## src/rtl/display_pkg.sv

```systemverilog
`default_nettype none
// ============================================================================
// Module      : display_pkg
// Description : Shared constants and types for the seven-segment scan block.
//               Segment patterns are active-low, so an all-ones byte is a dark
//               digit.
// Revision    : 1.0 - initial release
// ============================================================================
package display_pkg;

    // All segments and the decimal point off.
    localparam logic [7:0] SEG_BLANK = 8'hFF;

    // Bit positions inside one 8-bit segment pattern.
    localparam int SEG_A  = 0;
    localparam int SEG_B  = 1;
    localparam int SEG_C  = 2;
    localparam int SEG_D  = 3;
    localparam int SEG_E  = 4;
    localparam int SEG_F  = 5;
    localparam int SEG_G  = 6;
    localparam int SEG_DP = 7;

    // Phase inside one digit slot: GUARD keeps every digit dark so the
    // previous digit's charge cannot bleed into the next (ghosting).
    typedef enum logic [0:0] {
        GUARD = 1'b0,
        DRIVE = 1'b1
    } slot_phase_e;

endpackage
`default_nettype wire

```

## src/rtl/scan_timebase.sv

```systemverilog
`default_nettype none
// ============================================================================
// Module      : scan_timebase
// Description : Refresh timebase for the digit scan. A cycle counter runs
//               0..CLK_DIV-1 per slot and a slot index rotates over the
//               digits. Both freeze while en_i is low.
// Ports       : clk, rst_n  - clock, asynchronous active-low reset
//               en_i        - advance the timebase
//               sel_o       - current slot index
//               wrap_o      - last cycle of the last slot (qualified by en_i)
//               phase_o     - GUARD for the first BLANK_CYCLES of a slot
// Revision    : 1.0 - initial release
// ============================================================================
module scan_timebase
    import display_pkg::*;
#(
    parameter int NUM_DIGITS   = 4,
    parameter int CLK_DIV      = 100000,
    parameter int BLANK_CYCLES = 2,
    parameter int SEL_W        = $clog2(NUM_DIGITS),
    parameter int CNT_W        = $clog2(CLK_DIV)
) (
    input  logic             clk,
    input  logic             rst_n,
    input  logic             en_i,
    output logic [SEL_W-1:0] sel_o,
    output logic             wrap_o,
    output slot_phase_e      phase_o
);

    localparam logic [CNT_W-1:0] C_CNT_LAST = CNT_W'(CLK_DIV - 1);
    localparam logic [SEL_W-1:0] C_SEL_LAST = SEL_W'(NUM_DIGITS - 1);
    localparam logic [CNT_W-1:0] C_BLANK    = CNT_W'(BLANK_CYCLES);

    logic [CNT_W-1:0] r_cnt;
    logic [SEL_W-1:0] r_sel;
    logic             w_slot_end;

    assign w_slot_end = (r_cnt == C_CNT_LAST);

    always_ff @(posedge clk or negedge rst_n) begin
        if (!rst_n) begin
            r_cnt <= '0;
            r_sel <= '0;
        end else if (en_i) begin
            if (w_slot_end) begin
                r_cnt <= '0;
                // Explicit wrap: NUM_DIGITS need not be a power of two.
                r_sel <= (r_sel == C_SEL_LAST) ? '0 : r_sel + SEL_W'(1);
            end else begin
                r_cnt <= r_cnt + CNT_W'(1);
            end
        end
    end

    assign sel_o   = r_sel;
    // A frozen timebase never wraps, so frame and buffer swap stall with it.
    assign wrap_o  = en_i && w_slot_end && (r_sel == C_SEL_LAST);
    assign phase_o = (r_cnt < C_BLANK) ? GUARD : DRIVE;

endmodule
`default_nettype wire

```

## src/rtl/display_scan_ctrl.sv

```systemverilog
`default_nettype none
// ============================================================================
// Module      : display_scan_ctrl
// Description : Multiplexed seven-segment scan controller with per-digit
//               blanking, guard cycles between digits and a double-buffered
//               frame so a displayed frame never mixes old and new data.
// Ports       : clk, rst_n     - clock, asynchronous active-low reset
//               en_i           - scan enable (low: freeze and blank)
//               seg_data_i     - 8 bits per digit, digit k at [8k+7:8k]
//               load_i         - adopt seg_data_i as the next frame
//               digit_en_i     - per-digit show (1) / blank (0)
//               an_o           - active-low digit enables, at most one low
//               seg_o          - active-low segments, bit 7 = dp
//               sel_o          - current slot index
//               frame_o        - pulse after each frame wrap
//               load_ack_o     - pulse when new data reaches the shadow
// Revision    : 1.0 - initial release
// ============================================================================
module display_scan_ctrl
    import display_pkg::*;
#(
    parameter int NUM_DIGITS   = 4,
    parameter int SEL_W        = $clog2(NUM_DIGITS),
    parameter int CLK_DIV      = 100000,
    parameter int BLANK_CYCLES = 2
) (
    input  logic                    clk,
    input  logic                    rst_n,
    input  logic                    en_i,
    input  logic [NUM_DIGITS*8-1:0] seg_data_i,
    input  logic                    load_i,
    input  logic [NUM_DIGITS-1:0]   digit_en_i,
    output logic [NUM_DIGITS-1:0]   an_o,
    output logic [7:0]              seg_o,
    output logic [SEL_W-1:0]        sel_o,
    output logic                    frame_o,
    output logic                    load_ack_o
);

    logic [SEL_W-1:0]        w_sel;
    logic                    w_wrap;
    slot_phase_e             w_phase;

    logic [NUM_DIGITS*8-1:0] r_staging;
    logic [NUM_DIGITS*8-1:0] r_shadow;
    logic                    r_pending;

    logic [7:0]              w_shadow_digit [NUM_DIGITS];
    logic                    w_digit_on;
    logic [NUM_DIGITS-1:0]   w_an_next;
    logic [7:0]              w_seg_next;

    scan_timebase #(
        .NUM_DIGITS   (NUM_DIGITS),
        .CLK_DIV      (CLK_DIV),
        .BLANK_CYCLES (BLANK_CYCLES),
        .SEL_W        (SEL_W)
    ) u_timebase (
        .clk     (clk),
        .rst_n   (rst_n),
        .en_i    (en_i),
        .sel_o   (w_sel),
        .wrap_o  (w_wrap),
        .phase_o (w_phase)
    );

    generate
        for (genvar k = 0; k < NUM_DIGITS; k++) begin : g_digit_unpack
            assign w_shadow_digit[k] = r_shadow[8*k +: 8];
        end
    endgenerate

    // A digit lights only in the DRIVE phase of its own, enabled slot.
    assign w_digit_on = en_i && (w_phase == DRIVE) && digit_en_i[w_sel];

    always_comb begin
        w_an_next  = '1;
        w_seg_next = SEG_BLANK;
        if (w_digit_on) begin
            w_an_next[w_sel] = 1'b0;
            w_seg_next       = w_shadow_digit[w_sel];
        end
    end

    // Double buffer: staging takes every load, the shadow only moves on a
    // frame wrap. A load in the wrap cycle itself bypasses staging so it is
    // not deferred by a whole frame.
    always_ff @(posedge clk or negedge rst_n) begin
        if (!rst_n) begin
            r_staging  <= '1;
            r_shadow   <= '1;
            r_pending  <= 1'b0;
            load_ack_o <= 1'b0;
        end else begin
            if (load_i) begin
                r_staging <= seg_data_i;
            end
            if (w_wrap) begin
                if (load_i) begin
                    r_shadow <= seg_data_i;
                end else if (r_pending) begin
                    r_shadow <= r_staging;
                end
                r_pending <= 1'b0;
            end else if (load_i) begin
                r_pending <= 1'b1;
            end
            load_ack_o <= w_wrap && (load_i || r_pending);
        end
    end

    // Registered pin drivers; they trail the timebase state by one cycle.
    always_ff @(posedge clk or negedge rst_n) begin
        if (!rst_n) begin
            an_o    <= '1;
            seg_o   <= SEG_BLANK;
            sel_o   <= '0;
            frame_o <= 1'b0;
        end else begin
            an_o    <= w_an_next;
            seg_o   <= w_seg_next;
            sel_o   <= w_sel;
            frame_o <= w_wrap;
        end
    end

endmodule
`default_nettype wire

```

## config.mk

```make
export PLATFORM = ihp-sg13g2
export DESIGN_NAME = display_scan_ctrl
export DESIGN_NICKNAME = d
export VERILOG_FILES = /design/src/rtl/display_pkg.sv /design/src/rtl/scan_timebase.sv /design/src/rtl/display_scan_ctrl.sv
export SDC_FILE = /design/constraint.sdc
export NUM_CORES = 1
export LEC_CHECK = 0
export BUFFER_PORTS_ARGS = -buffer_cell sg13g2_buf_2
export CAP_MARGIN = 15
export CORE_ASPECT_RATIO = 0.7
export CORE_MARGIN = 22
export CORE_UTILIZATION = 32
export DETAILED_ROUTE_END_ITERATION = 8
export PLACE_DENSITY = 0.62
export SKIP_LAST_GASP = 1
export SLEW_MARGIN = 20
export SYNTH_ARGS = -nofsm -noshare
export SYNTH_HDL_FRONTEND = slang
export SYNTH_SLANG_ARGS = --single-unit
export TNS_END_PERCENT = 50
```

## constraint.sdc

```tcl
create_clock -name clk -period 1.7 [get_ports clk]
set_input_delay 0.085 -clock clk [delete_from_list [all_inputs] [get_ports clk]]
set_output_delay 0.085 -clock clk [all_outputs]
set_load 0.02 [all_outputs]
```

==> results of run 1 <==
## synth_stat cells (2+ instances only)
cell type / n / area share
o21ai_1: 2 / 0.0024
inv_1: 15 / 0.011
nor4_1: 4 / 0.0059
nand4_1: 6 / 0.0088
xnor2_1: 16 / 0.031
nor3_1: 9 / 0.011
nor2_1: 43 / 0.042
buf_1: 10 / 0.0098
nand3_1: 3 / 0.0037
mux4_1: 9 / 0.046
mux2_2: 3 / 0.0081
and4_1: 3 / 0.0059
nor2b_1: 8 / 0.0098
mux2_1: 29 / 0.071
buf_8: 3 / 0.0095
nand2_1: 12 / 0.012
and2_1: 2 / 0.0024
a21oi_1: 32 / 0.039
nor4_2: 2 / 0.0059
dfrbpq_1: 100 / 0.66
## cell type report
cell class                 instances  area, sq um
multi-input combinational        186         2300
clock inverter                    12         65.3
timing repair buffer             132         1390
clock buffer                      17          749
sequential                       100         4900
fill                            1314        13200
inverter                          15         81.6
## kinds of logic (layout without fill, tap and decap cells)
kind of cell / count (synthesis) / in the layout
compound gates: 34 / 34
xor+xnor: 17 / 17
simple gates: 94 / 94
flops: 100 / 100
buf+inv: 28 / 176
mux: 41 / 41
## worst min-delay path, delay by kind of cell
family / cells / cell delay, ps
buffers and inverters: 2 / 410
AO/OA/AOI/OAI: 1 / 60
## worst paths after layout
path                                      startpoint                  end  cells after the start
min in group asynchronous                      rst_n             seg_o[3]                      2
worst min-delay path                  seg_data_i[20]        r_staging[20]                      3
worst max-delay path            u_timebase.r_cnt[10]          r_shadow[3]                      6
worst min register to register   u_timebase.r_cnt[8]  u_timebase.r_cnt[8]                      1
worst max register to register  u_timebase.r_cnt[10]          r_shadow[3]                      6
max in group asynchronous                      rst_n  u_timebase.r_cnt[5]                      4
## through the flow
stage | total power [mW] | worst slack [ps]
detailed placement | 3.67 | 209
finish | 5.82 | 215
floorplan | 3.54 | 227
global route | 6.02 | 64.8
CTS | 5.85 | 204
global placement | 3.66 | 243
## sequential cells by signal (all words and copies together) (netlist names)
signal and cells:
load_ack_o 1, frame_o 1, r_shadow 32, an_o 4, u_timebase.r_cnt 17, seg_o 8, r_pending 1, u_timebase.sel_o 2
sel_o 2, r_staging 32
## layer usage
layer   wire (microns)  vias to the layer above
Metal4              73                        0
Metal1               -                     1456
Metal2            6780                     1192
Metal5               0                        -
Metal3            5910                       17
## power by group
group          switching [mW]  internal (mW)
clock                   0.695           1.43
combinational           0.147          0.149
sequential             0.0752           3.32
## timing repair
item / CTS / global route
endpoints found under the hold margin: 33 / 2
hold buffers: 33 / 2
setup buffers: 0 / 0
==> out/qor.txt, run 1 <==
DP Area -> 8100 sq um
Die Y -> 171 microns
residual DRC count -> 0
largest family of logic cells by synthesized area -> multiplexers
average wire per standard cell -> 27.6 microns
CP Data Arrival Time -> 1670 ps
I/O pin count -> 56
Hold WS -> 287 ps
clock-pin slew on the worst setup and hold paths -> 30 ps
die span in x -> 226 microns
Yosys cell types -> 23
pwr/cell area -> 614 nW/um^2
routed vias/inst -> 5.77
max cap viols -> 0
Main synth FF type -> dfrbpq_1
Clock Skews -> 25.3 ps
CP Max Fanout -> 8
core area -> 22700 sq um
Final Max Tran Viols -> 0
Slew HR -> 0.807
CTS resizes -> 0
Layout Cells excl Fill -> 462
Placed Cells -> 398
GRT Util Overall -> 0.0473
IO Port Bufs -> 55
GR Layer Usage Metal4 -> 0
die area -> 38800 sq um
clock sinks -> 100
Placer Congestion -> 0.518
H-tree depth -> 4
synthesis-to-layout area growth -> 27.7%
setup_tns -> 0 ps
clock buffer depth -> 2
Metal3 Usage GRT -> 0.0808
status -> finished, violations left
peak supply drop -> 0.00587 V
yosys warns -> 1
Hold WC Path Type -> in2reg
CTS tree -> built
Cell Chain, Critical Path -> and4_1 -> nand4_1 -> nor4_2 -> buf_1 -> buf_2 -> mux2_1
worst slew pin tran -> 485 ps
R2R setup slack -> 220 ps
num rows -> 33
Initial Util -> 0.327
GRT Metal2 Usage -> 0.112
antenna viol nets, final -> 0
Req. time, crit path -> 1880 ps
RSZ-0062 raised after global routing -> no
Routed WL -> 12800 microns
post-synthesis simple-gate area fraction -> 0.110
Post-Syn Instances -> 314
routed vias -> 2665
multiplexer share of the synthesized area -> 0.125
TritonRoute pass-1 iters -> 4
Largest delay share family, worst path -> simple AND/OR/NAND/NOR gates
GRT overflow -> 0
Setup CP Type -> reg2reg
CTS Buf Count -> 17
critical path's largest stage delay -> 260 ps
Mean Syn Cell Area -> 23.6 sq um
post-DP HPWL -> 9630 microns
vias in the first global route -> 3170
most frequent cells in the layout -> 100 x dfrbpq_1, 57 x buf_2, 43 x nor2_1, 39 x buf_1, 35 x dlygate4sd3_1
largest net degree at the start of global routing -> 17
antenna cells -> 0
Synth Net Count -> 354
fin crit share -> 0.873
post-synthesis xor/xnor area fraction -> 0.0332
violated checks -> fanout limit
Root Driver -> buf_8
Skew-Pair Late Insertion Delay -> 310 ps
DRT iter0 DRCs -> 58
Final Instance Area -> 9480 sq um
initial antenna violation count -> 0
post-layout util -> 0.418
post-synthesis sequential area ratio -> 0.660
leakage -> 897 nW
fin nets -> 492
tap cells -> 0
Startpoint Class -> flop
Worst setup EP type -> flop
number of register bits inferred by synthesis -> 100
share of layout cells above drive strength 1 -> 0.173
complex-gate fraction of the synthesized area -> 0.0415
Crit-path slowest cell -> dfrbpq_1
Fmax achieved -> 673 MHz
global route hottest layer -> Metal2
most common cell after layout, fill and taps aside -> dfrbpq_1
first-pass GRT wire length -> 20400 microns
netlist area before placement -> 7420 sq um
crit path buf inv count -> 2
Hold Vio Cnt, Final -> 0
max-fanout violation count -> 1
Final Setup Violations -> 0
Final Critical Period -> 1480 ps
Note: power is estimated with default switching activity, not from simulation.
==> run 2: changes to the inputs <==
--- a/config.mk
+++ b/config.mk
@@ -16,5 +16,6 @@
 export SLEW_MARGIN = 20
 export SYNTH_ARGS = -nofsm -noshare
 export SYNTH_HDL_FRONTEND = slang
+export SYNTH_HIERARCHICAL = 1
 export SYNTH_SLANG_ARGS = --single-unit
 export TNS_END_PERCENT = 50
==> constraint.sdc (replaced) <==
create_clock -name clk -period 1.9 [get_ports clk]
set_input_delay 0.095 -clock clk [delete_from_list [all_inputs] [get_ports clk]]
set_output_delay 0.095 -clock clk [all_outputs]
set_load 0.02 [all_outputs]
==> run 2 against run 1 <==
The run still ends with fanout limit unresolved; non-clock buffer count decreased by 11; total power shrank 10%; routed wire length down 0.43%; area after synthesis is 2.1% higher; core utilization is 0.49 points lower; via count rose by 1.3%; first-iteration DRC count up 28%; sequential share of layout area grew 0.069 points; sequential power fell by 10%; die area up 1.6%; combinational power fell by 11%; largest cell class unchanged; highest routed layer unchanged.
==> out/qor.txt, run 2 <==
status -> finished, violations left
violated checks -> fanout limit
setup_tns -> 0 ps
Pwr Total -> 5.21 mW
vias in the first global route -> 3102
netlist area before placement -> 7580 sq um
synthesis-to-layout area growth -> 24.9%
CP Max Fanout -> 8
Main synth FF type -> dfrbpq_1
Post-CTS Setup Bufs -> 0
Final Max Tran Viols -> 0
most frequent cells in the layout -> 100 x dfrbpq_1, 59 x buf_2, 47 x nor2_1, 37 x inv_1, 34 x mux2_1
CTS Buf Count -> 17
routed vias/inst -> 5.86
fin nets -> 491
CP Data Arrival Time -> 1860 ps
core area -> 22900 sq um
Initial Util -> 0.331
die area -> 39400 sq um
Routed WL -> 12700 microns
post-synthesis xor/xnor area fraction -> 0.0326
global route hottest layer -> Metal2
peak supply drop -> 0.00929 V
initial antenna violation count -> 0
Metal3 Usage GRT -> 0.0833
most common cell after layout, fill and taps aside -> dfrbpq_1
Yosys cell types -> 26
Die Y -> 173 microns
max-fanout violation count -> 1
routed vias -> 2700
complex-gate fraction of the synthesized area -> 0.0560
GRT Util Overall -> 0.0457
GR Layer Usage Metal4 -> 0
Final Setup Violations -> 0
RSZ-0062 raised after global routing -> no
H-tree depth -> 4
I/O pin count -> 56
first-pass GRT wire length -> 19900 microns
Worst setup EP type -> flop
Post-Syn Instances -> 325
Largest delay share family, worst path -> buffers and inverters
Hold WC Path Type -> in2async
die span in x -> 228 microns
count leader, synth -> dfrbpq_1
Startpoint Class -> primary input
Clock Skews -> 5.34 ps
Final Critical Period -> 1680 ps
GRT Metal2 Usage -> 0.102
Metal3 WL -> 6540 microns
worst slew pin tran -> 419 ps
clock sinks -> 100
tap cells -> 0
TritonRoute pass-1 iters -> 4
Root Driver -> buf_8
residual DRC count -> 0
largest cells by area after synthesis -> dfrbpq_1 65%, mux2_1 8.1%, nor2_1 4.5%
post-DP HPWL -> 9770 microns
clock-pin slew on the worst setup and hold paths -> 30 ps
area leader, netlist -> dfrbpq_1
Req. time, crit path -> 2080 ps
Final Instance Area -> 9470 sq um
Crit-path slowest cell -> dlygate4sd3_1
Setup CP Type -> in2reg
share of layout cells above drive strength 1 -> 0.189
Cell Chain, Critical Path -> dlygate4sd3_1 -> buf_2 -> and4_1 -> nand3_1 -> nor3_1 -> and2_1 -> o21ai_1 -> inv_2 -> buf_1 -> mux2_1
post-synthesis simple-gate area fraction -> 0.0969
Skew-Pair Late Insertion Delay -> 300 ps
WL Metal2 -> 6160 microns
commonest cells in the synthesized netlist -> 100 x dfrbpq_1, 47 x nor2_1, 34 x mux2_1, 33 x a21oi_1, 25 x inv_1
max cap viols -> 0
Placer Congestion -> 0.498
Regs by FF count -> r_shadow (32), r_staging (32), u_timebase/r_cnt (17)
GRT overflow -> 0
Synth top area share -> 0.646
yosys warns -> 4
critical path's largest stage delay -> 340 ps
DRT iter0 DRCs -> 74
average wire per standard cell -> 27.6 microns
clock buffer depth -> 2
post-synthesis sequential area ratio -> 0.646
antenna cells -> 0
CTS tree -> built
pwr/cell area -> 551 nW/um^2
DP Area -> 8120 sq um
largest family of logic cells by synthesized area -> multiplexers
IO Port Bufs -> 55
num rows -> 33
multiplexer share of the synthesized area -> 0.122
Slew HR -> 0.833
Fmax achieved -> 596 MHz
antenna viol nets, final -> 0
Mean Syn Cell Area -> 23.3 sq um
crit path buf inv count -> 4
WL Metal4 -> 15 microns
Synth Net Count -> 365
number of register bits inferred by synthesis -> 100
largest net degree at the start of global routing -> 17
Hold Vio Cnt, Final -> 0
leakage -> 911 nW
fin crit share -> 0.883
run 2: changes by cell type after synthesis, moves of 3 or more:
cell	previous run	this run
nand2_1	12	6
buf_1	10	0
a21oi_2	0	8
nor3_1	9	5
mux2_1	29	34
nor2_1	43	47
mux2_2	3	0
nor2b_1	8	0
buf_2	0	7
inv_1	15	25
run 2: worst paths after layout:
| check | slack [ps] | depth (start not counted) | start | to |
|---|---|---|---|---|
| setup reg to reg | 230 | 8 | u_timebase/r_cnt[11] | r_shadow[19] |
| hold / removal | 30 | 1 | rst_n | r_staging[16] |
| setup / recovery | 220 | 10 | en_i | r_shadow[19] |
| min in group clk | 30 | 3 | load_i | r_staging[1] |
| hold reg to reg | 300 | 1 | u_timebase/r_cnt[13] | u_timebase/r_cnt[13] |
| max in group asynchronous | 1210 | 4 | rst_n | seg_o[3] |
run 2: final cells by class:
cell class	instances	area, sq um
multi-input cells	185	2330
clock inverters	12	65.3
clock buffers	17	749
flip-flops and latches	100	4900
fillers	1338	13500
repair buffers	121	1280
inverters	26	143
run 2: through the flow:
stage / hold slack [ps] / cells / util / setup slack (ps)
floorplan: 168 / 325 / - / 595
global placement: 248 / 399 / 0.354 / 283
detailed placement: 256 / 399 / 0.354 / 208
CTS: 22.4 / 461 / 0.413 / 181
global route: 31.0 / 461 / 0.413 / 82.6
finish: 27.1 / 461 / 0.413 / 222
run 2: logic make-up (layout without fill, tap and decap cells):
logic type             after synthesis  in the layout
flip-flops                         100            100
AND/OR/NAND/NOR                     84             84
AO/OA/AOI/OAI                       42             42
multiplexers                        42             42
buffers and inverters               40            176
XOR/XNOR                            17             17
run 2: worst reg2reg max path: stages, from the launching register on:
cell	delay [ps]
dfrbpq_1	210
nor4_1	250
nand3_1	140
nor3_1	200
and2_1	160
o21ai_1	70
inv_2	100
buf_1	220
mux2_1	200
run 2: what timing repair did:
item / in CTS / in global routing
endpoints found under the hold margin: 33 / 0
hold buffers: 33 / 0
gates resized for setup: 0 / 0
run 2: per-layer routing:
| layer | vias up | part of all wire |
|---|---|---|
| Metal1 | 1462 | - |
| Metal2 | 1232 | 0.48 |
| Metal3 | 6 | 0.51 |
| Metal4 | 0 | 0.0012 |
| Metal5 | - | 0 |
run 2: power breakdown:
| part | internal [mW] | switching [mW] | total [mW] |
|---|---|---|---|
| logic | 0.129 | 0.133 | 0.262 |
| registers | 2.98 | 0.0695 | 3.05 |
| clock network | 1.28 | 0.625 | 1.91 |
